<file path="config.mk">
export PLATFORM = asap7
export DESIGN_NAME = clock_gen_multi
export DESIGN_NICKNAME = d
export VERILOG_FILES = /design/src/rtl/clock_gen_pkg.sv /design/src/rtl/clock_div_channel.sv /design/src/rtl/clock_gen_multi.sv
export SDC_FILE = /design/constraint.sdc
export NUM_CORES = 1
export LEC_CHECK = 0
export ABC_AREA = 1
export BUFFER_PORTS_ARGS = -buffer_cell BUFx2_ASAP7_75t_R
export CAP_MARGIN = 5
export CORE_UTILIZATION = 60
export CORNER = WC
export CTS_CLUSTER_DIAMETER = 15
export DETAILED_ROUTE_END_ITERATION = 12
export GPL_TIMING_DRIVEN = 0
export PLACE_DENSITY = 0.78
export SETUP_SLACK_MARGIN = 30.0
export SLEW_MARGIN = 20
export SYNTH_ARGS = -nofsm -noshare
export SYNTH_HDL_FRONTEND = slang
export SYNTH_SLANG_ARGS = --single-unit
</file>
<file path="constraint.sdc">
# times in ps, capacitances in fF
create_clock -name clk_in -period 570 [get_ports clk_in]
set_clock_uncertainty 20 [all_clocks]
set_input_delay 0 -clock clk_in [delete_from_list [all_inputs] [get_ports clk_in]]
set_output_delay 0 -clock clk_in [all_outputs]
set_load 2 [all_outputs]
</file>
<file path="src/rtl/clock_gen_pkg.sv">
// Shared types and defaults for the multi-channel clock generator.
// Imported by the channel divider and the top level.
package clock_gen_pkg;

   typedef enum logic {
      ST_OFF = 1'b0,
      ST_RUN = 1'b1
   } ch_state_e;

   localparam int unsigned DEFAULT_DIV_W = 8;

   // Channel-select width; a single channel still gets a 1-bit select.
   function automatic int unsigned ch_sel_w(input int unsigned n);
      return (n > 1) ? $clog2(n) : 1;
   endfunction

endpackage

</file>
<file path="src/rtl/clock_div_channel.sv">
// One divided-clock channel: OFF/RUN FSM, half-period counter and pending-ratio register.
// Ratio changes and stops only take effect on the falling boundary, so phases are never cut short.
module clock_div_channel
   import clock_gen_pkg::*;
#(
   parameter int unsigned DIV_W       = DEFAULT_DIV_W,
   parameter int unsigned DEFAULT_DIV = 0
) (
   input  logic             clk_in,
   input  logic             reset,
   input  logic             wr,
   input  logic [DIV_W-1:0] wr_div,
   input  logic             wr_en,
   output logic             clk_out,
   output logic             clk_oe_n,
   output logic             tick,
   output logic             running
);

   ch_state_e        state_q, state_d;
   logic [DIV_W-1:0] cnt_q, cnt_d;
   logic [DIV_W-1:0] act_r_q, act_r_d;
   logic [DIV_W-1:0] pend_r_q, pend_r_d;
   logic             pend_v_q, pend_v_d;
   logic             en_q, en_d;
   logic             clk_q, clk_d;
   logic             oe_n_q, oe_n_d;
   logic             tick_q, tick_d;

   always_comb begin
      state_d  = state_q;
      cnt_d    = cnt_q;
      act_r_d  = act_r_q;
      pend_r_d = pend_r_q;
      pend_v_d = pend_v_q;
      en_d     = en_q;
      clk_d    = clk_q;
      oe_n_d   = oe_n_q;
      tick_d   = 1'b0;

      unique case (state_q)
         ST_OFF: begin
            clk_d  = 1'b0;
            cnt_d  = '0;
            oe_n_d = 1'b1;
            if (en_q) begin
               state_d = ST_RUN;
               oe_n_d  = 1'b0;
               if (pend_v_q) begin
                  act_r_d  = pend_r_q;
                  pend_v_d = 1'b0;
               end
            end
         end
         ST_RUN: begin
            if (cnt_q == act_r_q) begin
               cnt_d = '0;
               clk_d = ~clk_q;
               if (!clk_q) begin
                  tick_d = 1'b1;
               end else begin
                  // Falling toggle: the only point where ratio or enable may change.
                  if (pend_v_q) begin
                     act_r_d  = pend_r_q;
                     pend_v_d = 1'b0;
                  end
                  if (!en_q) begin
                     state_d = ST_OFF;
                  end
               end
            end else begin
               cnt_d = cnt_q + DIV_W'(1);
            end
         end
      endcase

      // A write on a boundary edge becomes the new pending value after the old one is consumed.
      if (wr) begin
         pend_r_d = wr_div;
         pend_v_d = 1'b1;
         en_d     = wr_en;
      end
   end

   always_ff @(posedge clk_in or negedge reset) begin
      if (!reset) begin
         state_q  <= ST_OFF;
         cnt_q    <= '0;
         act_r_q  <= DIV_W'(DEFAULT_DIV);
         pend_r_q <= DIV_W'(DEFAULT_DIV);
         pend_v_q <= 1'b0;
         en_q     <= 1'b0;
         clk_q    <= 1'b0;
         oe_n_q   <= 1'b1;
         tick_q   <= 1'b0;
      end else begin
         state_q  <= state_d;
         cnt_q    <= cnt_d;
         act_r_q  <= act_r_d;
         pend_r_q <= pend_r_d;
         pend_v_q <= pend_v_d;
         en_q     <= en_d;
         clk_q    <= clk_d;
         oe_n_q   <= oe_n_d;
         tick_q   <= tick_d;
      end
   end

   assign clk_out  = clk_q;
   assign clk_oe_n = oe_n_q;
   assign tick     = tick_q;
   assign running  = (state_q == ST_RUN);

endmodule

</file>
<file path="src/rtl/clock_gen_multi.sv">
// Multi-channel divided-clock generator: config write decode, write acknowledge,
// and CHANNELS independent clock_div_channel instances.
module clock_gen_multi
   import clock_gen_pkg::*;
#(
   parameter  int unsigned CHANNELS    = 4,
   parameter  int unsigned DIV_W       = DEFAULT_DIV_W,
   parameter  int unsigned DEFAULT_DIV = 0,
   localparam int unsigned CH_W        = ch_sel_w(CHANNELS)
) (
   input  logic                clk_in,
   input  logic                reset,
   input  logic                cfg_wr,
   input  logic [CH_W-1:0]     cfg_ch,
   input  logic [DIV_W-1:0]    cfg_div,
   input  logic                cfg_en,
   output logic                cfg_ack,
   output logic [CHANNELS-1:0] clk_out,
   output logic [CHANNELS-1:0] clk_oe_n,
   output logic [CHANNELS-1:0] tick,
   output logic [CHANNELS-1:0] running
);

   logic                cfg_hit;
   logic [CHANNELS-1:0] ch_wr;
   logic                ack_q;

   // Select values at or beyond CHANNELS are dropped and never acknowledged.
   assign cfg_hit = cfg_wr && (32'(cfg_ch) < CHANNELS);

   always_comb begin
      ch_wr = '0;
      for (int i = 0; i < CHANNELS; i++) begin
         if (cfg_hit && (cfg_ch == CH_W'(i))) begin
            ch_wr[i] = 1'b1;
         end
      end
   end

   always_ff @(posedge clk_in or negedge reset) begin
      if (!reset) begin
         ack_q <= 1'b0;
      end else begin
         ack_q <= cfg_hit;
      end
   end

   assign cfg_ack = ack_q;

   for (genvar gi = 0; gi < CHANNELS; gi++) begin : g_ch
      clock_div_channel #(
         .DIV_W       (DIV_W),
         .DEFAULT_DIV (DEFAULT_DIV)
      ) u_ch (
         .clk_in   (clk_in),
         .reset    (reset),
         .wr       (ch_wr[gi]),
         .wr_div   (cfg_div),
         .wr_en    (cfg_en),
         .clk_out  (clk_out[gi]),
         .clk_oe_n (clk_oe_n[gi]),
         .tick     (tick[gi]),
         .running  (running[gi])
      );
   end

endmodule

</file>
# After elaboration in Yosys (flattened, before gate mapping)
# Index checks and enable logic that the tools add are counted.
# word_totals
regBits	121
out_inout_bits	17
wordCells	185
# classes
n_addsub	4
eq_ne	31
muxes	92
bitwise	8
reduce_logical	13
# op_table
cell	count
$mux W8	20
$pmux W8 S2	8
$mux W1	52
$add A8 B1 Y8 const B	4
$eq A8 B8 Y1	4
$ne A3 B2 Y1 const B	8
$pmux W1 S2	12
$reduce_and A3 Y1	8
$ne A2 B2 Y1 const B	8
$ne A3 B1 Y1 const B	4
$ne A2 B1 Y1 const B	4
$not A1 Y1	8
$eq A2 B2 Y1 const B	2
$logic_and A1 B1 Y1	4
$eq A2 B1 Y1 const B	1
$logic_not A2 Y1	1

# Logic depth before layout (Yosys ltp)
# Gate-level depths: netlist of run 1.
# depth
depth_word	5
mapped_depth	9
depth_no_buf	7

# Cells and area by module
# A second synthesis of run 1 with hierarchy kept.
# hier_totals
cells_unflattened	550
area_unflattened_um2	86.080
# modules_own_cells
module	n_inst	cells_each	area_each_um2	seq_area_each_um2
clock_div_channel	4	135	21.214	11.372
clock_gen_multi	1	10	1.225	0.379

# Least setup slack after synthesis of run 1
# OpenSTA, ideal clock, no wires.
# synth_timing
path_kind	flip-flop to flip-flop
start	reg g_ch[3].u_ch.cnt_q[4]
end	reg g_ch[3].u_ch.act_r_q[0]
t_arrival_ps	356.7
t_required_ps	513.3
path_slack_ps	156.6
path_stages_with_launch	8
path_buffers	0
cell_sequence	DFFASRHQNx1 -> XOR2x2 -> NOR2x1 -> NAND2x1 -> NOR2x1 -> OAI21x1 -> OAI21x1 -> NAND2x2
# synth_via
elab_chain_len	3
# synth_rtl
element	line_no	text
start: declaration	clock_div_channel.sv:21	logic [DIV_W-1:0] cnt_q, cnt_d;
start signal: assignment	clock_div_channel.sv:98	cnt_q <= cnt_d;
$eq A8 B8 Y1	clock_div_channel.sv:56	if (cnt_q == act_r_q) begin
$ne A2 B2 Y1 (no source line)	-	
$reduce_and A3 Y1 (no source line)	-	
end signal: assignment	clock_div_channel.sv:89	act_r_q <= DIV_W'(DEFAULT_DIV);
end signal: assignment	clock_div_channel.sv:99	act_r_q <= act_r_d;
end: declaration	clock_div_channel.sv:22	logic [DIV_W-1:0] act_r_q, act_r_d;
# Every way passes these cells.
# A chain may end at the register's enable or synchronous reset.

# Final worst setup path of run 1
# layout_timing
start	reg g_ch[2].u_ch.cnt_q[3]
end	reg g_ch[2].u_ch.act_r_q[3]
# layout_via
elab_chain_len	3
# layout_rtl
element	line_no
start: declaration	clock_div_channel.sv:21
start signal: assignment	clock_div_channel.sv:98
$eq A8 B8 Y1	clock_div_channel.sv:56
$ne A2 B2 Y1 (no source line)	-
$reduce_and A3 Y1 (no source line)	-
end signal: assignment	clock_div_channel.sv:89
end signal: assignment	clock_div_channel.sv:99
end: declaration	clock_div_channel.sv:22
# Every way passes these cells.

==> results by group, run 1 <==
Run status
  • Outcome: finished clean

Power
  • Worst VDD drop: 3020 uV
  • LEAKAGE: roughly 1.1 uW
  • Pwr per Cell Area: 8590 nW/um^2

Clock tree
  • Cts repair resizes: 0
  • Clock Latency Late Sink: about 120 ps
  • Bufs on Longest Clock Path: 2
  • Clock sinks: 121
  • Htree depth: 4
  • Worst-path clk slew: ~21 ps
  • CTS tree: done
  • Clock root buffer: BUFx4
  • Cts bufs inserted: 17

Routing
  • Drt drc: 0
  • Post-route ant nets: 0
  • Detailed Route Iter0 Violations: approximately 120
  • M4 routed WL: 132 um
  • WL per Instance: between 1.5 and 2 um
  • Routed vias/inst: 5.86
  • DRT Wirelength: 1.59 mm
  • DR WL M3: 876 um
  • 1st-pass router iterations: 4
  • Via Count: 6064
  • Wl on M2: 545 um

STA
  • Unrepaired setup endpoints after global routing: false
  • PnR worst setup slack: about 120 ps
  • Hold Fails Final Rpt: 0
  • Max-slew headroom at the worst pin: 41.2%
  • F_max: 2.23 GHz
  • Final min period: 449 ps
  • Slew @ Worst Pin: around 190 ps
  • Setup TNS: 0 ps
  • # setup viols final: 0
  • Final-report max-slew violation count: 0
  • Final worst path period share: between 70% and 80%

Yosys
  • Syn_area_per_cell: 0.145 um^2
  • Syn. warnings: 1
  • Yosys cell types: 22
  • #FFs+latches synth: 121
  • Cell count after synthesis: 697
  • Seq/Total Area, Yosys: 45.3%
  • Mapped Area: 101 um^2

Worst setup path
  • R2R depth: 7
  • CP Capture Type: flop
  • Reg2reg end: g_ch[2].u_ch.act_r_q[3]$_DFFE_PN0P_
  • Peak per-stage delay on the critical path: 115 ps
  • Reg-to-reg setup timing slack: between 100 and 150 ps
  • Worst setup SP type: flop
  • Crit path DAT: 514 ps
  • Critical setup path kind: flop to flop
  • Critical path required time: roughly 630 ps
  • Launch point of the worst path: g_ch[2].u_ch.cnt_q[3]$_DFF_PN0_
  • Worst-path cell chain: XOR2x2 > NOR2x1 > NAND2x1 > NOR2x1 > OAI21x1 > OAI21x1 > NAND2x2
  • Critical R2R Launch: g_ch[2].u_ch.cnt_q[3]$_DFF_PN0_
  • Slowest-stage cell, CP: DFFASRHQNx1
  • CP max FO: 9

Die
  • Starting Density: ~60%
  • Ports: 31
  • Die area: 225 um^2
  • Std-Cell Rows: 47
  • Die Span X: 15.0 um
  • Core region area: 164 um^2
  • Die height: 15.0 um

Placed design
  • Port-buffer cells: 30
  • Global placement routability congestion: approximately 0.54
  • DP Worst Slack: 128 ps
  • DP HPWL: 1.15 mm

Min path
  • HP Start: cfg_div[0]
  • Hold Crit Class: primary input to flop
  • Hold depth: 6
  • Hold Crit Endpoint: g_ch[2].u_ch.pend_r_q[0]$_DFFE_PN0P_

Global routing
  • Largest net degree at the start of global routing: 51
  • Congestion Overflow GR: 0
  • Vias in the first global route: 5980
  • First-pass GRT wire length: 2.71 mm
  • Global Route Usage Sum: 9.15%

Cells and area
  • Total Nets Final: 942
  • Layout area overhead: 20.4%
  • Diodes inserted: 0
  • Share of layout cells above drive strength 1: a little over a quarter

Flow run
  • Max-Cap Viols: 0
## placed cells by master, fill, tap and decap left out, types with 11 or more instances in the layout
cell type / count
INVx1: 112
OAI21x1: 40
AO21x1: 48
BUFx2: 120
AND2x2: 24
NAND2x1: 52
XOR2x1: 17
BUFx10: 16
DFFASRHQNx1: 121
TIEHIx1: 121
NOR2x1: 92
NAND2x2: 32
XNOR2x1: 11
XNOR2x2: 21
AND3x1: 32
NAND3x1: 32
## how the worst max path moves through the flow
| stage | endpoint | slack, ps | depth (start not counted) |
|---|---|---|---|
| global placement | g_ch[3].u_ch.clk_oe_n$_DFFE_PN1N_ | 59 | 1 |
| detailed placement | g_ch[1].u_ch.act_r_q[4]$_DFFE_PN0P_ | 128 | 7 |
| CTS | g_ch[2].u_ch.act_r_q[3]$_DFFE_PN0P_ | 120 | 7 |
| floorplan | g_ch[3].u_ch.act_r_q[0]$_DFFE_PN0P_ | 157 | 7 |
| finish | g_ch[2].u_ch.act_r_q[3]$_DFFE_PN0P_ | 121 | 7 |
| global route | g_ch[0].u_ch.act_r_q[1]$_DFFE_PN0P_ | 107 | 7 |
## layout make-up
| type | count | area (um^2) |
|---|---|---|
| fill | 756 | 42.0 |
| inverter | 119 | 5.31 |
| clock buffer | 26 | 4.64 |
| multi-input combinational | 420 | 46.8 |
| clock inverter | 6 | 0.437 |
| timing repair buffer | 92 | 7.54 |
| buffer | 36 | 3.18 |
| tap | 94 | 2.74 |
| sequential | 121 | 45.9 |
| tie | 121 | 5.29 |
## metal layers
| metal | track usage (%) | part of all wire, % | vias up |
|---|---|---|---|
| M6 | 0 | 0 | 0 |
| M5 | 2.45 | 1.9 | 0 |
| M7 | 0 | 0 | - |
| M2 | 19.5 | 34 | 3343 |
| M4 | 2.59 | 8.3 | 29 |
| M1 | - | - | 2414 |
| M3 | 20.0 | 55 | 278 |
## state kept, by name, indices dropped and copies added (netlist names)
signal	count
g_ch.u_ch.running	4
cfg_ack	1
g_ch.u_ch.clk_oe_n	4
g_ch.u_ch.en_q	4
g_ch.u_ch.pend_v_q	4
g_ch.u_ch.act_r_q	32
g_ch.u_ch.cnt_q	32
g_ch.u_ch.pend_r_q	32
g_ch.u_ch.clk_out	4
g_ch.u_ch.tick	4
## Yosys cell counts
| library cell | n | area (um^2) |
|---|---|---|
| DFFASRHQNx1 | 121 | 45.9 |
| INVx1 | 112 | 4.90 |
| NOR2x1 | 92 | 8.05 |
| NAND2x1 | 52 | 4.55 |
| AO21x1 | 48 | 4.20 |
| OAI21x1 | 40 | 4.67 |
| AND3x1 | 32 | 2.80 |
| NAND2x2 | 32 | 4.67 |
| NAND3x1 | 32 | 5.13 |
| BUFx2 | 28 | 2.04 |
| AND2x2 | 24 | 2.10 |
| XNOR2x2 | 21 | 3.37 |
| XOR2x1 | 17 | 2.97 |
| XNOR2x1 | 11 | 1.92 |
| BUFx6f | 7 | 1.02 |
| INVx2 | 7 | 0.408 |
| XOR2x2 | 7 | 1.12 |
| AOI21x1 | 4 | 0.467 |
| OR3x1 | 4 | 0.350 |
| OR4x1 | 4 | 0.408 |
| BUFx4f | 1 | 0.117 |
| TIEHIx1 | 1 | 0.0437 |
## metrics by stage
stage / instances / cell area [um^2] / total power (uW) / util [%] / hold WS [ps]
3_5_place_dp: 943 / 112 / 833 / 68.6 / -11.5
2_1_floorplan: 817 / 106 / 780 / - / -62.8
3_3_place_gp: 941 / 111 / 820 / 68.0 / -0.481
5_1_grt: 1035 / 122 / 1080 / 74.4 / 1.28
4_1_cts: 1035 / 122 / 1050 / 74.4 / 0.985
6_report: 1035 / 122 / 1050 / 74.4 / 8.03
## worst max-delay path, delay by kind of cell (launching register included)
kind	cells	cell delay, ps
and+or+nand+nor	4	92
DFF	1	115
AOI/OAI and AO/OA	2	117
xor gates and xnor gates	1	66
## power by group
group / internal, uW / leakage, uW / switching [uW]
logic: 249 / 0.762 / 225
registers: 281 / 0.281 / 80.3
clock network: 131 / 0.0985 / 78.1
total: 661 / 1.14 / 384
## what timing repair did
item                                   4_1_cts  5_1_grt
setup buffers                                0        0
endpoints found under the hold margin      158        0
hold buffers                                60        0
## cell families after synthesis
| family | share of synthesized area (%) |
|---|---|
| xor+xnor | 9.28 |
| flops | 45.3 |
| other cells | 0.0432 |
| simple gates | 27.7 |
| buf+inv | 8.39 |
| compound gates | 9.22 |
Note: power is estimated with default switching activity, not from simulation.
==> inputs of run 2 (changes only) <==
==> constraint.sdc (replaced) <==
# times in ps, capacitances in fF
create_clock -name clk_in -period 470 [get_ports clk_in]
set_clock_uncertainty 20 [all_clocks]
set_input_delay 0 -clock clk_in [delete_from_list [all_inputs] [get_ports clk_in]]
set_output_delay 0 -clock clk_in [all_outputs]
set_load 2 [all_outputs]
==> results by group, run 2 (same netlist as run 1, synthesis figures left out) <==
Worst setup path
  • CP max FO: 9 (unchanged)
  • Reg-to-reg setup timing slack: 46 ps (was 121 ps)
  • Setup crit end: g_ch[2].u_ch.cnt_q[7]$_DFF_PN0_ (was g_ch[2].u_ch.act_r_q[3]$_DFFE_PN0P_)
  • Critical R2R Launch: g_ch[2].u_ch.cnt_q[3]$_DFF_PN0_ (unchanged)
  • Critical path required time: 536 ps (was 635 ps)
  • Reg2reg end: g_ch[2].u_ch.cnt_q[7]$_DFF_PN0_ (was g_ch[2].u_ch.act_r_q[3]$_DFFE_PN0P_)
  • Launch point of the worst path: g_ch[2].u_ch.cnt_q[3]$_DFF_PN0_ (unchanged)
  • Crit path DAT: 490 ps (was 514 ps)
  • R2R depth: 7 (unchanged)
  • Critical setup path kind: flop to flop (unchanged)
  • CP Capture Type: flop (unchanged)
  • Worst setup SP type: flop (unchanged)

STA
  • F_max: 2.36 GHz (was 2.23 GHz)
  • Slew @ Worst Pin: 189 ps (was 188 ps)
  • Hold Fails Final Rpt: 0 (unchanged)
  • Final worst path period share: 90.3% (was 78.7%)
  • Unrepaired setup endpoints after global routing: false (unchanged)
  • Max-slew headroom at the worst pin: 41.1% (was 41.2%)
  • Final-report max-slew violation count: 0 (unchanged)
  • Final min period: 424 ps (was 449 ps)
  • Min Hold Slack: 7.16 ps (was 8.03 ps)
  • # setup viols final: 0 (unchanged)

Routing
  • Post-route ant nets: 0 (unchanged)
  • WL per Instance: 1.54 um (was 1.53 um)
  • DRT Wirelength: 1.60 mm (was 1.59 mm)
  • M4 routed WL: 125 um (was 132 um)
  • DR WL M3: 883 um (was 876 um)
  • 1st-pass router iterations: 4 (unchanged)
  • Via Count: 6104 (was 6064)
  • Wl on M2: 553 um (was 545 um)
  • Routed vias/inst: 5.87 (was 5.86)
  • Detailed Route Iter0 Violations: 89 (was 117)
  • Drt drc: 0 (unchanged)

Clock tree
  • Cts bufs inserted: 17 (unchanged)
  • Worst-path clk slew: 21 ps (about the same)
  • Clock root buffer: BUFx4 (unchanged)
  • Clock sinks: 121 (unchanged)
  • Bufs on Longest Clock Path: 2 (unchanged)
  • Htree depth: 4 (unchanged)
  • Clock Latency Late Sink: 122 ps (about the same)
  • CTS tree: done (unchanged)

Power
  • Sequential share of power: 34.5% (was 34.6%)
  • Comb power frac: 45.5% (was 45.4%)
  • LEAKAGE: 1.16 uW (was 1.14 uW)
  • Internal power: 802 uW (was 661 uW)
  • Pwr per Cell Area: 10400 nW/um^2 (was 8590 nW/um^2)
  • Clock share of power: 20.0% (about the same)
  • Worst VDD drop: 3670 uV (was 3020 uV)
  • Sw Pwr: 466 uW (was 384 uW)
  • Tot Pwr: 1270 uW (was 1050 uW)
  • Sw frac: 36.7% (about the same)

Cells and area
  • Most frequent cells in the layout: DFFASRHQNx1, TIEHIx1, BUFx2, INVx1, NOR2x1 (unchanged)
  • Layout fillers: 752 (was 756)
  • Diodes inserted: 0 (unchanged)
  • Total Nets Final: 946 (was 942)
  • Final Util: 74.7% (was 74.4%)
  • Layout area overhead: 20.9% (was 20.4%)
  • Biggest regs: g_ch.u_ch.act_r_q (32), g_ch.u_ch.cnt_q (32), g_ch.u_ch.pend_r_q (32) (unchanged)
  • Share of layout cells above drive strength 1: 27.0% (was 26.7%)

Global routing
  • Vias in the first global route: 6014 (was 5980)
  • Largest net degree at the start of global routing: 51 (unchanged)
  • Congestion Overflow GR: 0 (unchanged)
  • First-pass GRT wire length: 2.73 mm (was 2.71 mm)
  • Global Route Usage Sum: 9.22% (was 9.15%)

Placed design
  • Port-buffer cells: 30 (unchanged)
  • Global placement routability congestion: 0.544 (unchanged)
  • DP HPWL: 1.15 mm (unchanged)

Die
  • Starting Density: 61.8% (unchanged)
  • Die Span X: 15.0 um (unchanged)
  • Std-Cell Rows: 47 (unchanged)
  • Ports: 31 (unchanged)
  • Die height: 15.0 um (unchanged)
  • Core region area: 164 um^2 (unchanged)
  • Die area: 225 um^2 (unchanged)

Min path
  • Hold Crit Class: primary input to flop (unchanged)

Run status
  • Outcome: finished clean (unchanged)

Flow run
  • Max-Cap Viols: 0 (unchanged)
## run 2: cell count changes in the layout (fill, tap and decap cells not counted)
cell,change
BUFx6f,+4
## run 2: power groups by stage
stage	Combinational (uW)	Sequential [uW]	Clock, uW
floorplan	515	431	0
global placement	552	441	0
detailed placement	567	444	0
CTS	578	440	256
global route	605	446	265
finish	577	438	254
## run 2: final cells by class
| type | count | area [um^2] | share of cell area [%] |
|---|---|---|---|
| Clock buffer | 26 | 4.64 | 3.79 |
| Timing Repair Buffer | 96 | 8.12 | 6.64 |
| Tap cell | 94 | 2.74 | 2.24 |
| Buffer | 36 | 3.18 | 2.60 |
| Tie cell | 121 | 5.29 | 4.33 |
| Multi-Input combinational cell | 420 | 46.8 | 38.2 |
| Clock inverter | 6 | 0.437 | 0.357 |
| Sequential cell | 121 | 45.9 | 37.5 |
| Inverter | 119 | 5.31 | 4.34 |
## run 2: critical path, stage by stage, from the launching register on
cell         delay [ps]
DFFASRHQNx1         115
XOR2x2               66
NOR2x1               18
NAND2x1              22
NOR2x1               27
NOR2x1               62
OAI21x1              35
NOR2x1               20
## run 2: per-layer routing
layer | track usage [%] | up-vias | part of all wire (%)
M7 | 0 | - | 0
M6 | 0 | 0 | 0
M5 | 2.45 | 0 | 2.1
M4 | 2.59 | 35 | 7.8
M3 | 20.2 | 263 | 55
M2 | 19.6 | 3385 | 35
M1 | - | 2421 | -
## run 2: worst min-delay path by stage
stage | slack, ps | cells past startpoint | from | to
2_1_floorplan | -63 | 0 | reset | g_ch[0].u_ch.clk_oe_n$_DFFE_PN1N_
3_3_place_gp | -0.5 | 1 | cfg_wr | cfg_ack$_DFF_PN0_
3_5_place_dp | -12 | 1 | reset | g_ch[1].u_ch.cnt_q[4]$_DFF_PN0_
4_1_cts | 1 | 6 | cfg_wr | cfg_ack$_DFF_PN0_
5_1_grt | 1 | 6 | cfg_wr | cfg_ack$_DFF_PN0_
6_report | 7 | 6 | cfg_div[3] | g_ch[1].u_ch.pend_r_q[3]$_DFFE_PN0P_
## run 2: what timing repair did
item                       in CTS  in global routing
resized for setup               0                  0
hold buffers                   60                  0
hold endpoints to repair      158                  0
setup endpoints to repair      24                  0
setup buffers                   4                  0
## run 2: per-stage QoR
step | setup TNS, ps | cells | cell area (um^2) | setup WS [ps]
final | 0 | 1039 | 122 | 45.7
after global placement | -130 | 941 | 111 | -41.1
after CTS | 0 | 1039 | 122 | 47.6
after floorplan | 0 | 817 | 106 | 56.6
after global routing | 0 | 1039 | 122 | 30.8
after detailed placement | 0 | 943 | 112 | 28.2
